[config.mk]
export PLATFORM = ihp-sg13g2
export DESIGN_NAME = pid_error_seq
export DESIGN_NICKNAME = d
export VERILOG_FILES = /design/src/rtl/pid_error_seq_pkg.sv /design/src/rtl/pid_error_seq_restador_saturado.sv /design/src/rtl/pid_error_seq.sv
export SDC_FILE = /design/constraint.sdc
export NUM_CORES = 1
export LEC_CHECK = 0
export BUFFER_PORTS_ARGS = -buffer_cell sg13g2_buf_2
export CAP_MARGIN = 20
export CORE_ASPECT_RATIO = 0.9
export CORE_MARGIN = 20
export CORE_UTILIZATION = 40
export CTS_BUF_LIST = sg13g2_buf_4
export DETAILED_ROUTE_END_ITERATION = 10
export GPL_TIMING_DRIVEN = 0
export PLACE_DENSITY_LB_ADDON = 0.05
export SYNTH_ARGS = -nofsm -noshare
export SYNTH_HDL_FRONTEND = slang
export SYNTH_SLANG_ARGS = --single-unit
export TNS_END_PERCENT = 20
[constraint.sdc]
create_clock -name clk -period 2.7 [get_ports clk]
set_input_delay 0.135 -clock clk [delete_from_list [all_inputs] [get_ports clk]]
set_output_delay 0.135 -clock clk [all_outputs]
set_load 0.01 [all_outputs]
[src/rtl/pid_error_seq_pkg.sv]
// Shared constants for the PID error stage: datapath width, FSM encoding
// and the signed saturation limits of the error value.
`ifndef N
`define N 18
`endif

package pid_error_seq_pkg;

    localparam int N = `N;

    localparam logic [2:0] ST_IDLE   = 3'd0;
    localparam logic [2:0] ST_REQ    = 3'd1;
    localparam logic [2:0] ST_WAIT   = 3'd2;
    localparam logic [2:0] ST_SETTLE = 3'd3;
    localparam logic [2:0] ST_UPD    = 3'd4;
    localparam logic [2:0] ST_OUT    = 3'd5;

    typedef enum logic [2:0] {
        S_IDLE   = ST_IDLE,
        S_REQ    = ST_REQ,
        S_WAIT   = ST_WAIT,
        S_SETTLE = ST_SETTLE,
        S_UPD    = ST_UPD,
        S_OUT    = ST_OUT
    } state_t;

    localparam logic [N-1:0] EK_MAX = {1'b0, {(N-1){1'b1}}};
    localparam logic [N-1:0] EK_MIN = {1'b1, {(N-1){1'b0}}};

endpackage

[src/rtl/pid_error_seq_restador_saturado.sv]
// Combinational setpoint minus measurement, computed one bit wider and
// clipped back to the N-bit signed range.
module restador_saturado
    import pid_error_seq_pkg::*;
(
    input  logic [N-1:0] a,
    input  logic [N-1:0] b,
    output logic [N-1:0] y,
    output logic         sat
);

    logic [N:0] diff;

    always_comb begin
        diff = {a[N-1], a} - {b[N-1], b};
        y    = diff[N-1:0];
        sat  = 1'b0;
        // The wide result fits in N bits exactly when its top two bits agree.
        if (diff[N] != diff[N-1]) begin
            sat = 1'b1;
            y   = diff[N] ? EK_MIN : EK_MAX;
        end
    end

endmodule

[src/rtl/pid_error_seq.sv]
// Per-period ADC sample request, saturated error computation and en1/en2
// strobe timing for the downstream integral block.
module pid_error_seq
    import pid_error_seq_pkg::*;
#(
    parameter int LAT     = 3,
    parameter int TIMEOUT = 255
)
(
    input  logic         clk,
    input  logic         reset,
    input  logic         sample_tick,
    input  logic [N-1:0] setpoint,
    input  logic [N-1:0] adc_data,
    input  logic         adc_valid,
    output logic         adc_start,
    output logic [N-1:0] ek,
    output logic         en1,
    output logic         en2,
    output logic         busy,
    output logic         sat,
    output logic         overrun,
    output logic         timeout
);

    localparam int TW = $clog2(TIMEOUT + 1);
    localparam int SW = (LAT > 2) ? $clog2(LAT) : 1;

    state_t         state_reg, state_next;
    logic [TW-1:0]  wait_cnt_reg, wait_cnt_next;
    logic [SW-1:0]  settle_cnt_reg, settle_cnt_next;
    logic           load_ek;
    logic           timeout_next;

    logic [N-1:0]   diff_y;
    logic           diff_sat;

    logic [N-1:0]   ek_reg;
    logic           sat_reg, adc_start_reg, en1_reg, en2_reg;
    logic           busy_reg, overrun_reg, timeout_reg;

    restador_saturado u_sub (
        .a   (setpoint),
        .b   (adc_data),
        .y   (diff_y),
        .sat (diff_sat)
    );

    always_comb begin
        state_next      = state_reg;
        wait_cnt_next   = wait_cnt_reg;
        settle_cnt_next = settle_cnt_reg;
        load_ek         = 1'b0;
        timeout_next    = 1'b0;
        case (state_reg)
            S_IDLE: begin
                if (sample_tick) state_next = S_REQ;
            end
            S_REQ: begin
                wait_cnt_next = '0;
                state_next    = S_WAIT;
            end
            S_WAIT: begin
                // A valid sample wins over an expiring wait on the same edge.
                if (adc_valid) begin
                    load_ek         = 1'b1;
                    settle_cnt_next = SW'(LAT - 1);
                    state_next      = S_SETTLE;
                end else if (wait_cnt_reg == TW'(TIMEOUT - 1)) begin
                    timeout_next = 1'b1;
                    state_next   = S_IDLE;
                end else begin
                    wait_cnt_next = wait_cnt_reg + 1'b1;
                end
            end
            S_SETTLE: begin
                if (settle_cnt_reg == '0) state_next = S_UPD;
                else settle_cnt_next = settle_cnt_reg - 1'b1;
            end
            S_UPD:   state_next = S_OUT;
            S_OUT:   state_next = S_IDLE;
            default: state_next = S_IDLE;
        endcase
    end

    // Strobes are registered from the next state so each lines up with its state.
    always_ff @(posedge clk or posedge reset) begin
        if (reset) begin
            state_reg      <= S_IDLE;
            wait_cnt_reg   <= '0;
            settle_cnt_reg <= '0;
            ek_reg         <= '0;
            sat_reg        <= 1'b0;
            adc_start_reg  <= 1'b0;
            en1_reg        <= 1'b0;
            en2_reg        <= 1'b0;
            busy_reg       <= 1'b0;
            overrun_reg    <= 1'b0;
            timeout_reg    <= 1'b0;
        end else begin
            state_reg      <= state_next;
            wait_cnt_reg   <= wait_cnt_next;
            settle_cnt_reg <= settle_cnt_next;
            if (load_ek) begin
                ek_reg  <= diff_y;
                sat_reg <= diff_sat;
            end
            adc_start_reg  <= (state_next == S_REQ);
            en1_reg        <= (state_next == S_UPD);
            en2_reg        <= (state_next == S_OUT);
            busy_reg       <= (state_next != S_IDLE);
            overrun_reg    <= sample_tick && (state_reg != S_IDLE);
            timeout_reg    <= timeout_next;
        end
    end

    assign adc_start = adc_start_reg;
    assign ek        = ek_reg;
    assign sat       = sat_reg;
    assign en1       = en1_reg;
    assign en2       = en2_reg;
    assign busy      = busy_reg;
    assign overrun   = overrun_reg;
    assign timeout   = timeout_reg;

endmodule

==> metrics.md, run 1 <==
| Metric | Value |
|---|---|
| First-pass GRT wire length | ~14000 microns |
| CP Class | in2reg |
| Multi-input logic area | 2515 sq um |
| Placed cell count | about 420 |
| Synth Register Bits | 38 |
| Status | completed |
| Routed vias/inst | 5.709 |
| CTS Buffer Depth | 2 |
| Core ar. | about 11000 sq um |
| Metal2 GRT Util | 0.1373 |
| Drt wl/cell | about 21 microns |
| Pre-antenna DRT Iters | 4 |
| Slew HR | 0.8562 |
| Total Power | between 2 and 2.5 mW |
| Vias in the first global route | between 2000 and 3000 |
| Avg Inst Size Synth | roughly 14 sq um |
| CP startpoint kind | input port |
| Diode count | 0 |
| Register area | about 1900 sq um |
| Port Buffers | 64 |
| Share of cells above drive strength 1 | 0.1901 |
| Final wirelength | 9147 microns |
| Grt total ovfl | 0 |
| Die Area | 21990 sq um |
| Final Hold Vio Count | 0 |
| Setup repair bufs after CTS | 0 |
| Post-Syn Nets | between 300 and 400 |
| Final #Nets | between 400 and 500 |
| Setup TNS | 0 ns |
| Gate Count Post-Synth | 339 |
| Peak Freq | 566.5 MHz |
| Yosys cell types | 32 |
| Clock Latency Late Sink | between 0.2 and 0.25 ns |
| TritonCTS clock tree | done |
| CP Data Arrival Time | ~1.9 ns |
| Num rows | 26 |
| Max-cap violations | 0 |
| Final core occ | 0.4916 |
| Initial antenna violation count | 0 |
| Detailed placement HPWL | ~7600 microns |
| Tap Cells | 0 |
| Unrepaired setup endpoints after global routing | false |
| Endpoints failing setup | 0 |
| Metal2 wire length | 4799 microns |
| GRT Metal4 Usage | 0 |
| Period utilization | 0.6538 |
| Post-cts resize count | 0 |
| DRT antenna net count | 0 |
| Clock Skew | 0.006089 ns |
| Crit-path cells | buf_2, xnor2_1, nand2_2, or4_1, a21oi_2, nor3_2, o21ai_1, a22oi_1, or3_1, and2_1, buf_8, buf_16, buf_1, a22oi_1 |
| Placer congestion estimate | ~0.55 |
| Root Driver | buf_4 |
| Via count | between 2000 and 2500 |
| CP required | around 2.8 ns |
| Initial Util | 0.4192 |
| CP max FO | 8 |
| CTS Buf Count | 9 |
| P_leak | about 380 nW |
| Clock Pin Slew Worst Setup and Hold Paths | 0.04 ns |
| GR Metal3 Demand/Resource | 0.09876 |
| Worst Hold Class | in2reg |
| Minimum clock period after layout | approximately 1.8 ns |
| Depth of the CTS H-tree | 3 |
| Slowest CP cell | or4_1 |
| Critical Path Max Stage Delay | between 0.2 and 0.25 ns |
| Max reg flops | 18 |
| Die Y | between 100 and 150 microns |
| Max rail drop VDD | 0.004399 V |
| Metal4 wire len | around 90 microns |
| Die Wd | ~150 microns |
| Top cell by count, worst path | a22oi_1 |
| Metal3 routed WL | between 4000 and 5000 microns |
| Cts-stage hold buffer count | 0 |
| Post-synthesis sequential area ratio | 0.3973 |
| Max-fanout violation count | 0 |
| DRT iter0 DRCs | between 100 and 150 |
| CTS Sinks | 38 |
| Dominant synthesized flop cell | dfrbpq_1 |
| Area delta synth->final | 17.27% |
| I/O pin total | 65 |
| Final Max Tran Viols | 0 |
| Reg-to-reg slack, setup | 1.18 ns |
| Worst-margin pin slew | 0.3606 ns |
| CP endpoint kind | flip-flop |
| Power density over cell area | ~370 nW/um^2 |
| Gr usage total | 0.05779 |
| Synth warn | 1 |
| Pin count of the biggest net entering global routing | 9 |
| Netlist area before placement | about 4700 sq um |
| # DRC | 0 |
| Final Non-Filler Cells | approximately 430 |
| Layer with the highest usage | Metal2 |
| Fillers | about 700 |
==> cells in the mapped netlist, types with 7 or more instances <==
| cell | n | share of area |
|---|---|---|
| nand2_1 | 41 | 0.064 |
| dfrbpq_1 | 38 | 0.40 |
| inv_1 | 36 | 0.042 |
| o21ai_1 | 31 | 0.060 |
| nor2_1 | 30 | 0.046 |
| xnor2_1 | 20 | 0.062 |
| a22oi_1 | 18 | 0.042 |
| nand2b_1 | 18 | 0.035 |
| a21oi_1 | 17 | 0.033 |
| nor2b_1 | 14 | 0.027 |
| nor3_1 | 9 | 0.017 |
| nand3_1 | 8 | 0.015 |
| a21o_1 | 7 | 0.019 |
| and2_1 | 7 | 0.014 |
| xor2_1 | 7 | 0.022 |
==> cells in the final DEF, fill, tap and decap left out <==
cell / n
buf_2: 65
nand2_1: 41
inv_1: 38
dfrbpq_1: 38
o21ai_1: 31
nor2_1: 30
xnor2_1: 20
nand2b_1: 18
a22oi_1: 18
buf_1: 17
a21oi_1: 17
nor2b_1: 14
nor3_1: 9
buf_4: 9
nand3_1: 8
and2_1: 7
a21o_1: 7
xor2_1: 7
a221oi_1: 5
or3_1: 5
or2_1: 4
nand4_1: 3
or4_1: 3
nor4_1: 2
a21oi_2: 2
and4_1: 1
and3_1: 1
nand2_2: 1
nand3b_1: 1
nor3_2: 1
buf_8: 1
buf_16: 1
nor2b_2: 1
==> path summary, 6_finish.rpt <==
path / start / end / cells past startpoint
min in group asynchronous: reset / wait_cnt_reg[5] / 3
max in group asynchronous: reset / ek[10] / 4
worst max register to register: state_reg[0] / wait_cnt_reg[6] / 10
worst min register to register: ek[5] / ek[5] / 2
worst max-delay path: setpoint[7] / ek[5] / 14
worst min-delay path: sample_tick / overrun / 2
==> per-stage QoR <==
stage / hold slack, ns / setup slack, ns / area [sq um]
floorplan: 0.1937 / 1.134 / 4687
global placement: 0.2874 / 0.8501 / 5267
detailed placement: 0.2929 / 0.6930 / 5354
CTS: 0.05247 / 0.9368 / 5496
global route: 0.03965 / 0.8119 / 5496
finish: 0.06311 / 0.9347 / 5496
==> power breakdown <==
group | internal [mW] | switching (mW)
Clock | 0.124 | 0.123
Combinational | 0.312 | 0.373
Sequential | 1.04 | 0.0771
==> area by class of cell <==
class | instances | share of cell area
timing repair buffer | 76 | 0.1215
multi-input combinational | 257 | 0.4576
inverter | 36 | 0.03566
sequential | 38 | 0.3387
clock inverter | 2 | 0.001981
clock buffer | 9 | 0.02377
buffer | 8 | 0.02080
==> critical path: cells and delay by family <==
| family | cells | cell delay (ns) |
|---|---|---|
| buffers and inverters | 4 | 0.37 |
| AO/OA/AOI/OAI | 4 | 0.55 |
| XOR/XNOR | 1 | 0.14 |
| AND/OR/NAND/NOR | 5 | 0.67 |
==> cell families (layout without fill, tap and decap cells) <==
kind of cell,after synthesis,in the layout,share of synthesized area
simple gates,150,150,0.2776
compound gates,80,80,0.1753
buf+inv,44,131,0.06621
flops,38,38,0.3973
xor+xnor,27,27,0.08364
==> per-layer routing <==
| metal | vias to the layer above | share of wire |
|---|---|---|
| Metal1 | 1349 | - |
| Metal2 | 1066 | 0.52 |
| Metal3 | 17 | 0.47 |
| Metal4 | 0 | 0.0098 |
| Metal5 | - | 0 |
Note: power is estimated with default switching activity, not from simulation.
==> run 2: changes to the inputs <==
- ABC_AREA: not set -> 1
- clock period: 2.7 -> 1.63 ns (I/O delays scaled with it)
==> run 2 against run 1 <==
Compared with the run above:
- the run now ends with negative setup slack unresolved
- register-to-register slack got worse by 1.2 ns
- core utilization increased by 7.9 points
- first-iteration DRC count decreased by 38%
- routed wire length decreased by 4.6%
- cell area increased by 7.5%
- die area decreased by 5.6%
- power increased by 73%
- combinational power increased by 88%
- via count decreased by 6.8%
- global-route usage increased by 0.28 points
- highest routed layer unchanged
==> metrics.md, run 2 <==
| Metric | Value |
|---|---|
| Post-synthesis mux area share | 0 (unchanged) |
| Period utilization | 1.086 |
| Vias in the first global route | 2474 (was 2524) |
| CTS Buffer Depth | 2 (unchanged) |
| Register area | 1862 sq um (unchanged) |
| Grt total ovfl | 0 (unchanged) |
| Total Power | 3.556 mW (was 2.054 mW) |
| Minimum clock period after layout | 1.770 ns |
| Post-Syn Nets | 355 (was 379) |
| Slowest CP cell | o21ai_1 (was or4_1) |
| Final Cell Area | 5906 sq um (was 5496 sq um) |
| Worst-margin pin slew | 0.2284 ns (was 0.3606 ns) |
| Core ar. | 10340 sq um (was 11180 sq um) |
| Largest family of logic cells by synthesized area | simple AND/OR/NAND/NOR gates (unchanged) |
| Initial Util | 0.4184 (was 0.4192) |
| Fraction of synthesized cell area in xor and xnor cells | 0.07380 (was 0.08364) |
| Avg Inst Size Synth | 13.74 sq um (was 13.82 sq um) |
| CP max FO | 8 (unchanged) |
| Tap Cells | 0 (unchanged) |
| TritonCTS clock tree | done (unchanged) |
| Netlist area before placement | 4327 sq um (was 4687 sq um) |
| Dominant synthesized flop cell | dfrbpq_1 (unchanged) |
| Clock Latency Late Sink | 0.23 ns (about the same) |
| # DRC | 0 (unchanged) |
| First-pass GRT wire length | 13940 microns (was 14210 microns) |
| DP Area | 4995 sq um (was 5354 sq um) |
| CP startpoint kind | input port (unchanged) |
| Gr usage total | 0.06055 (was 0.05779) |
| Setup TNS | -1.986 ns (was 0 ns) |
| Synth warn | 1 (unchanged) |
| Max rail drop VDD | 0.008754 V (was 0.004399 V) |
| Hold slack final | 0.01938 ns (was 0.06311 ns) |
| Switching Share | 0.2783 (was 0.2794) |
| Status | finished, violations left (was completed) |
| Via count | 2267 (was 2432) |
| Max-cap violations | 0 (unchanged) |
| Violated checks | negative setup slack |
| Commonest non-fill, non-tap cell in the layout | buf_2 (unchanged) |
| Int Pwr | 2.566 mW (was 1.480 mW) |
| Compound-Gate Fraction of Synth Area | 0.1148 (was 0.1753) |
| Final Max Tran Viols | 0 (unchanged) |
| I/O pin total | 65 (unchanged) |
| P_leak | 311.5 nW (was 376.8 nW) |
| Die Y | 138.7 microns (was 142.7 microns) |
| Largest cells by area after synthesis | dfrbpq_1, nand2_1, nor2_1, inv_1, a21oi_1 (was dfrbpq_1, nand2_1, xnor2_1, o21ai_1, nor2_1) |
| DRT iter0 DRCs | 63 (was 102) |
| Post-synthesis sequential area ratio | 0.4302 (was 0.3973) |
| Worst Hold Class | in2reg (unchanged) |
| Num rows | 25 (was 26) |
| Routed vias/inst | 4.993 (was 5.709) |
| Die Area | 20750 sq um (was 21990 sq um) |
| Final wirelength | 8724 microns (was 9147 microns) |
| Setup slack at placement | -0.7817 ns (was 0.6930 ns) |
| Placer congestion estimate | 0.4952 (was 0.5456) |
| Die Wd | 149.6 microns (was 154.1 microns) |
| CP Data Arrival Time | 1.87 ns (was 1.86 ns) |
| Pin count of the biggest net entering global routing | 9 (unchanged) |
| Post-synthesis simple-gate area fraction | 0.2868 (was 0.2776) |
| Share of cells above drive strength 1 | 0.2996 (was 0.1901) |
| Final #Nets | 494 (was 466) |
| Area delta synth->final | 36.48% (was 17.27%) |
| CTS Sinks | 38 (unchanged) |
| Commonest cells after routing, fill and taps aside | buf_2, buf_1, inv_1 (was buf_2, nand2_1, inv_1, dfrbpq_1, o21ai_1) |
| Diode count | 0 (unchanged) |
| Fillers | 616 (was 702) |
| Unrepaired setup endpoints after global routing | true (was false) |
| Slew HR | 0.9089 (was 0.8562) |
| Endpoints failing setup | 19 (was 0) |
| Synth Register Bits | 38 (unchanged) |
| CP Class | in2reg (unchanged) |
| Root Driver | buf_4 (unchanged) |
| Initial antenna violation count | 0 (unchanged) |
| Gate power share | 0.363 (was 0.334) |
| Top post-synthesis cells by count | inv_1, nand2_1, nor2_1, dfrbpq_1, a21oi_1 (was nand2_1, dfrbpq_1, inv_1, o21ai_1, nor2_1) |
| Critical Path Max Stage Delay | 0.16 ns (was 0.22 ns) |
| Clock Skew | 0.005087 ns (was 0.006089 ns) |
| Power density over cell area | 602.2 nW/um^2 (was 373.7 nW/um^2) |
| Max-fanout violation count | 0 (unchanged) |
| Pre-antenna DRT Iters | 4 (unchanged) |
| Depth of the CTS H-tree | 3 (unchanged) |
| Clock network fraction of total power | 0.117 (was 0.121) |
| Sequential share of power | 0.520 (was 0.546) |
| Final Hold Vio Count | 0 (unchanged) |
| Yosys top cell area share | 0.4302 (was 0.3973) |
| CP endpoint kind | flip-flop (unchanged) |
| DRT antenna net count | 0 (unchanged) |
| Max reg flops | 18 (unchanged) |
| Top cell by count, worst path | nand2_2 (was a22oi_1) |
| Yosys cell types | 26 (was 32) |
| CP required | 1.73 ns (was 2.80 ns) |
| Count leader, synth | inv_1 (was nand2_1) |
| Setup ws final | -0.1402 ns (was 0.9347 ns) |
| Clock Pin Slew Worst Setup and Hold Paths | 0.04 ns (about the same) |
| Detailed placement HPWL | 6275 microns (was 7589 microns) |
| CTS Buf Count | 9 (unchanged) |
| Sw Pwr | 989.8 uW (was 573.9 uW) |
| Drt wl/cell | 19.22 microns (was 21.47 microns) |
| Synth area leader | dfrbpq_1 (unchanged) |
| Port Buffers | 64 (unchanged) |
| Multi-input logic area | 2139 sq um (was 2515 sq um) |
| Gate Count Post-Synth | 315 (was 339) |
| Peak Freq | 564.9 MHz |
-- run 2: changes by cell type in the layout (fill, tap and decap cells not counted), moves of 10 or more --
cell     delta
o21ai_1    -24
nor2_1     +12
a22oi_1    -11
inv_1      +16
nand2_2    +27
nor2b_1    -10
a21oi_2    +13
buf_1      +39
-- run 2: layout make-up --
class	instances	area share
sequential	38	0.3152
buffer	4	0.01782
clock buffer	9	0.02212
clock inverter	2	0.001843
timing repair buffer	129	0.2280
multi-input combinational	218	0.3622
inverter	54	0.05284
-- run 2: path summary, 6_finish.rpt --
kind	startpoint	end	cells past startpoint	slack, ns
worst max-delay path	adc_data[0]	ek[4]	27	-0.14
worst min-delay path	sample_tick	overrun	3	0.02
worst max register to register	state_reg[1]	ek[2]	10	0.02
worst min register to register	settle_cnt_reg[1]	en1	1	0.27
max in group asynchronous	reset	ek[17]	4	0.98
min in group asynchronous	reset	wait_cnt_reg[7]	2	0.09
-- run 2: critical path: cells and delay by family --
family / cells / cell delay (ns)
AOI/OAI and AO/OA: 2 / 0.21
buffers and inverters: 5 / 0.30
and+or+nand+nor: 20 / 1.25
-- run 2: what timing repair did --
item	4_1_cts	5_1_grt
gates cloned	0	0
setup buffers	66	7
pin swaps	11	10
endpoints found under the hold margin	1	0
hold buffers	1	0
endpoints found under the setup margin	17	19
resized for setup	23	25
-- run 2: logic make-up after synthesis --
group           Yosys count
flops                    38
simple gates            149
buf+inv                  59
compound gates           47
xor+xnor                 22
-- run 2: routing by layer --
metal | routed length, microns | track usage
Metal3 | 3651 | 0.09615
Metal2 | 4757 | 0.1480
Metal5 | 0 | 0
Metal4 | 315 | 0.003721
-- run 2: power groups by stage --
stage / logic [mW] / clock network, mW / registers [mW]
2_1_floorplan: 0.638 / 0 / 1.90
6_report: 1.29 / 0.416 / 1.85
5_1_grt: 1.44 / 0.461 / 1.87
4_1_cts: 1.24 / 0.431 / 1.85
3_3_place_gp: 1.07 / 0 / 1.86
3_5_place_dp: 1.10 / 0 / 1.86
-- run 2: stage by stage --
step,std cells,utilization
global route,454,0.5711
CTS,462,0.5616
finish,454,0.5711
floorplan,315,-
global placement,379,0.4753
detailed placement,390,0.4830
==> run 3: changes to the inputs <==
- CORE_UTILIZATION: 40 -> 55
==> run 3 against run 2 <==
Compared with the run above:
- the flow still finishes with violations (negative setup slack)
- first-iteration DRC count increased to 3.9 times the previous value
- maximum frequency decreased by 8.5%
- register-to-register slack got worse by 0.16 ns
- core utilization rose by 25 points
==> metrics.md, run 3 (synthesis results as in run 2) <==
| Metric | Value |
|---|---|
| Status | finished, violations left (unchanged) |
| Violated checks | negative setup slack (unchanged) |
| Max rail drop VDD | 0.004842 V (was 0.008754 V) |
| Max reg flops | 18 (unchanged) |
| CP required | 1.72 ns (was 1.73 ns) |
| Pin count of the biggest net entering global routing | 9 (unchanged) |
| Depth of the CTS H-tree | 3 (unchanged) |
| Final #Nets | 529 (was 494) |
| DRT antenna net count | 0 (unchanged) |
| Critical Path Max Stage Delay | 0.14 ns (was 0.16 ns) |
| CTS Buf Count | 9 (unchanged) |
| DRT iter0 DRCs | 247 (was 63) |
| Metal4 wire len | 1060 microns (was 315 microns) |
| Initial antenna violation count | 0 (unchanged) |
| Unrepaired setup endpoints after global routing | true (unchanged) |
| Worst-margin pin slew | 0.2892 ns (was 0.2284 ns) |
| Setup ws final | -0.3057 ns (was -0.1402 ns) |
| Worst Hold Class | in2reg (unchanged) |
| First-pass GRT wire length | 17890 microns (was 13940 microns) |
| Slowest CP cell | o21ai_1 (unchanged) |
| Metal3 routed WL | 4185 microns (was 3651 microns) |
| Endpoints failing setup | 19 (unchanged) |
| Die Area | 16570 sq um (was 20750 sq um) |
| Diode count | 0 (unchanged) |
| Final Max Tran Viols | 0 (unchanged) |
| Total Power | 3.596 mW (was 3.556 mW) |
| Gr usage total | 0.09738 (was 0.06055) |
| # DRC | 0 (unchanged) |
| Register area | 1862 sq um (unchanged) |
| Grt total ovfl | 0 (unchanged) |
| CP startpoint kind | input port (unchanged) |
| Final wirelength | 11230 microns (was 8724 microns) |
| Multi-input logic area | 2108 sq um (was 2139 sq um) |
| CP Data Arrival Time | 2.03 ns (was 1.87 ns) |
| Area delta synth->final | 39.96% (was 36.48%) |
| Root Driver | buf_4 (unchanged) |
| TritonCTS clock tree | done (unchanged) |
| Minimum clock period after layout | 1.936 ns (was 1.770 ns) |
| CP max FO | 8 (unchanged) |
| P_leak | 135.0 nW (was 311.5 nW) |
| Port Buffers | 64 (unchanged) |
| Via count | 2732 (was 2267) |
| Core ar. | 7392 sq um (was 10340 sq um) |
| Max-cap violations | 0 (unchanged) |
| Setup TNS | -5.272 ns (was -1.986 ns) |
| Placer congestion estimate | 0.5029 (was 0.4952) |
| Pre-antenna DRT Iters | 4 (unchanged) |
| Drt wl/cell | 22.96 microns (was 19.22 microns) |
| Commonest non-fill, non-tap cell in the layout | buf_1 (was buf_2) |
| Final Non-Filler Cells | 489 (was 454) |
| Clock Skew | 0.006097 ns (was 0.005087 ns) |
| CP Class | in2reg (unchanged) |
| Clock Latency Late Sink | 0.22 ns (was 0.23 ns) |
| Commonest cells after routing, fill and taps aside | buf_1, buf_2, inv_1 (was buf_2, buf_1, inv_1) |
| Placed cell count | 392 (was 390) |
| CTS Sinks | 38 (unchanged) |
| Metal2 wire length | 5982 microns (was 4757 microns) |
| Share of cells above drive strength 1 | 0.2577 (was 0.2996) |
| Top cell by count, worst path | nand2_2 (unchanged) |
| Detailed placement HPWL | 6376 microns (was 6275 microns) |
| Tap Cells | 0 (unchanged) |
| Period utilization | 1.188 (was 1.086) |
| Setup slack at placement | -0.7733 ns (was -0.7817 ns) |
| Routed vias/inst | 5.587 (was 4.993) |
| Power density over cell area | 593.7 nW/um^2 (was 602.2 nW/um^2) |
| CP endpoint kind | flip-flop (unchanged) |
| Max-fanout violation count | 0 (unchanged) |
| Clock Pin Slew Worst Setup and Hold Paths | 0.04 ns (about the same) |
| Final Hold Vio Count | 0 (unchanged) |
| I/O pin total | 65 (unchanged) |
| Vias in the first global route | 2793 (was 2474) |
| CTS Buffer Depth | 2 (unchanged) |
| Peak Freq | 516.6 MHz (was 564.9 MHz) |
| Num rows | 21 (was 25) |
| Die Wd | 133.5 microns (was 149.6 microns) |
| Initial Util | 0.5854 (was 0.4184) |
| Slew HR | 0.8847 (was 0.9089) |
| Fillers | 294 (was 616) |
| Die Y | 124.2 microns (was 138.7 microns) |
[run 3: worst max-delay path: cells and delay by family]
kind / cells / cell delay (ns)
compound gates: 2 / 0.22
buf+inv: 5 / 0.30
simple gates: 20 / 1.40
[run 3: cell type report]
class | count | share of cell area
repair buffers | 164 | 0.2546
multi-input cells | 218 | 0.3481
plain buffers | 4 | 0.01378
flip-flops and latches | 38 | 0.3074
inverters | 54 | 0.05273
clock inverters | 2 | 0.001797
clock buffers | 9 | 0.02157
[run 3: layer usage]
layer   track usage  vias to the layer above  share of wire
Metal1            -                     1359              -
Metal3       0.1253                      142           0.37
Metal4      0.01415                        0          0.094
Metal2       0.2699                     1231           0.53
Metal5            0                        -              0
[run 3: path summary, 6_finish.rpt]
path	startpoint	end	slack, ns	cells after the start
max in group asynchronous	reset	ek[3]	0.86	5
hold / removal	sample_tick	overrun	0.03	3
setup / recovery	adc_data[0]	ek[0]	-0.31	27
hold reg to reg	settle_cnt_reg[1]	en1	0.26	1
min in group asynchronous	reset	wait_cnt_reg[7]	0.19	3
setup reg to reg	state_reg[1]	ek[2]	-0.14	10
[run 3: power breakdown]
group          internal, mW  switching, mW
logic                 0.601          0.726
clock network         0.206          0.202
registers              1.74          0.124
[run 3: timing repair]
| action | 4_1_cts | 5_1_grt |
|---|---|---|
| endpoints found under the setup margin | 18 | 19 |
| setup buffers | 101 | 7 |
| pin swaps | 15 | 13 |
| hold buffers | 1 | 0 |
| gates resized for setup | 25 | 10 |
| hold endpoints to repair | 1 | 0 |
[run 3: per-stage QoR]
step | util | hold slack, ns | cell area (sq um)
final | 0.8193 | 0.02914 | 6056
after global placement | 0.6649 | 0.2221 | 4915
after floorplan | - | 0.1402 | 4335
after CTS | 0.8201 | 0.01921 | 6062
after global routing | 0.8193 | 0.02028 | 6056
after detailed placement | 0.6777 | 0.2229 | 5010
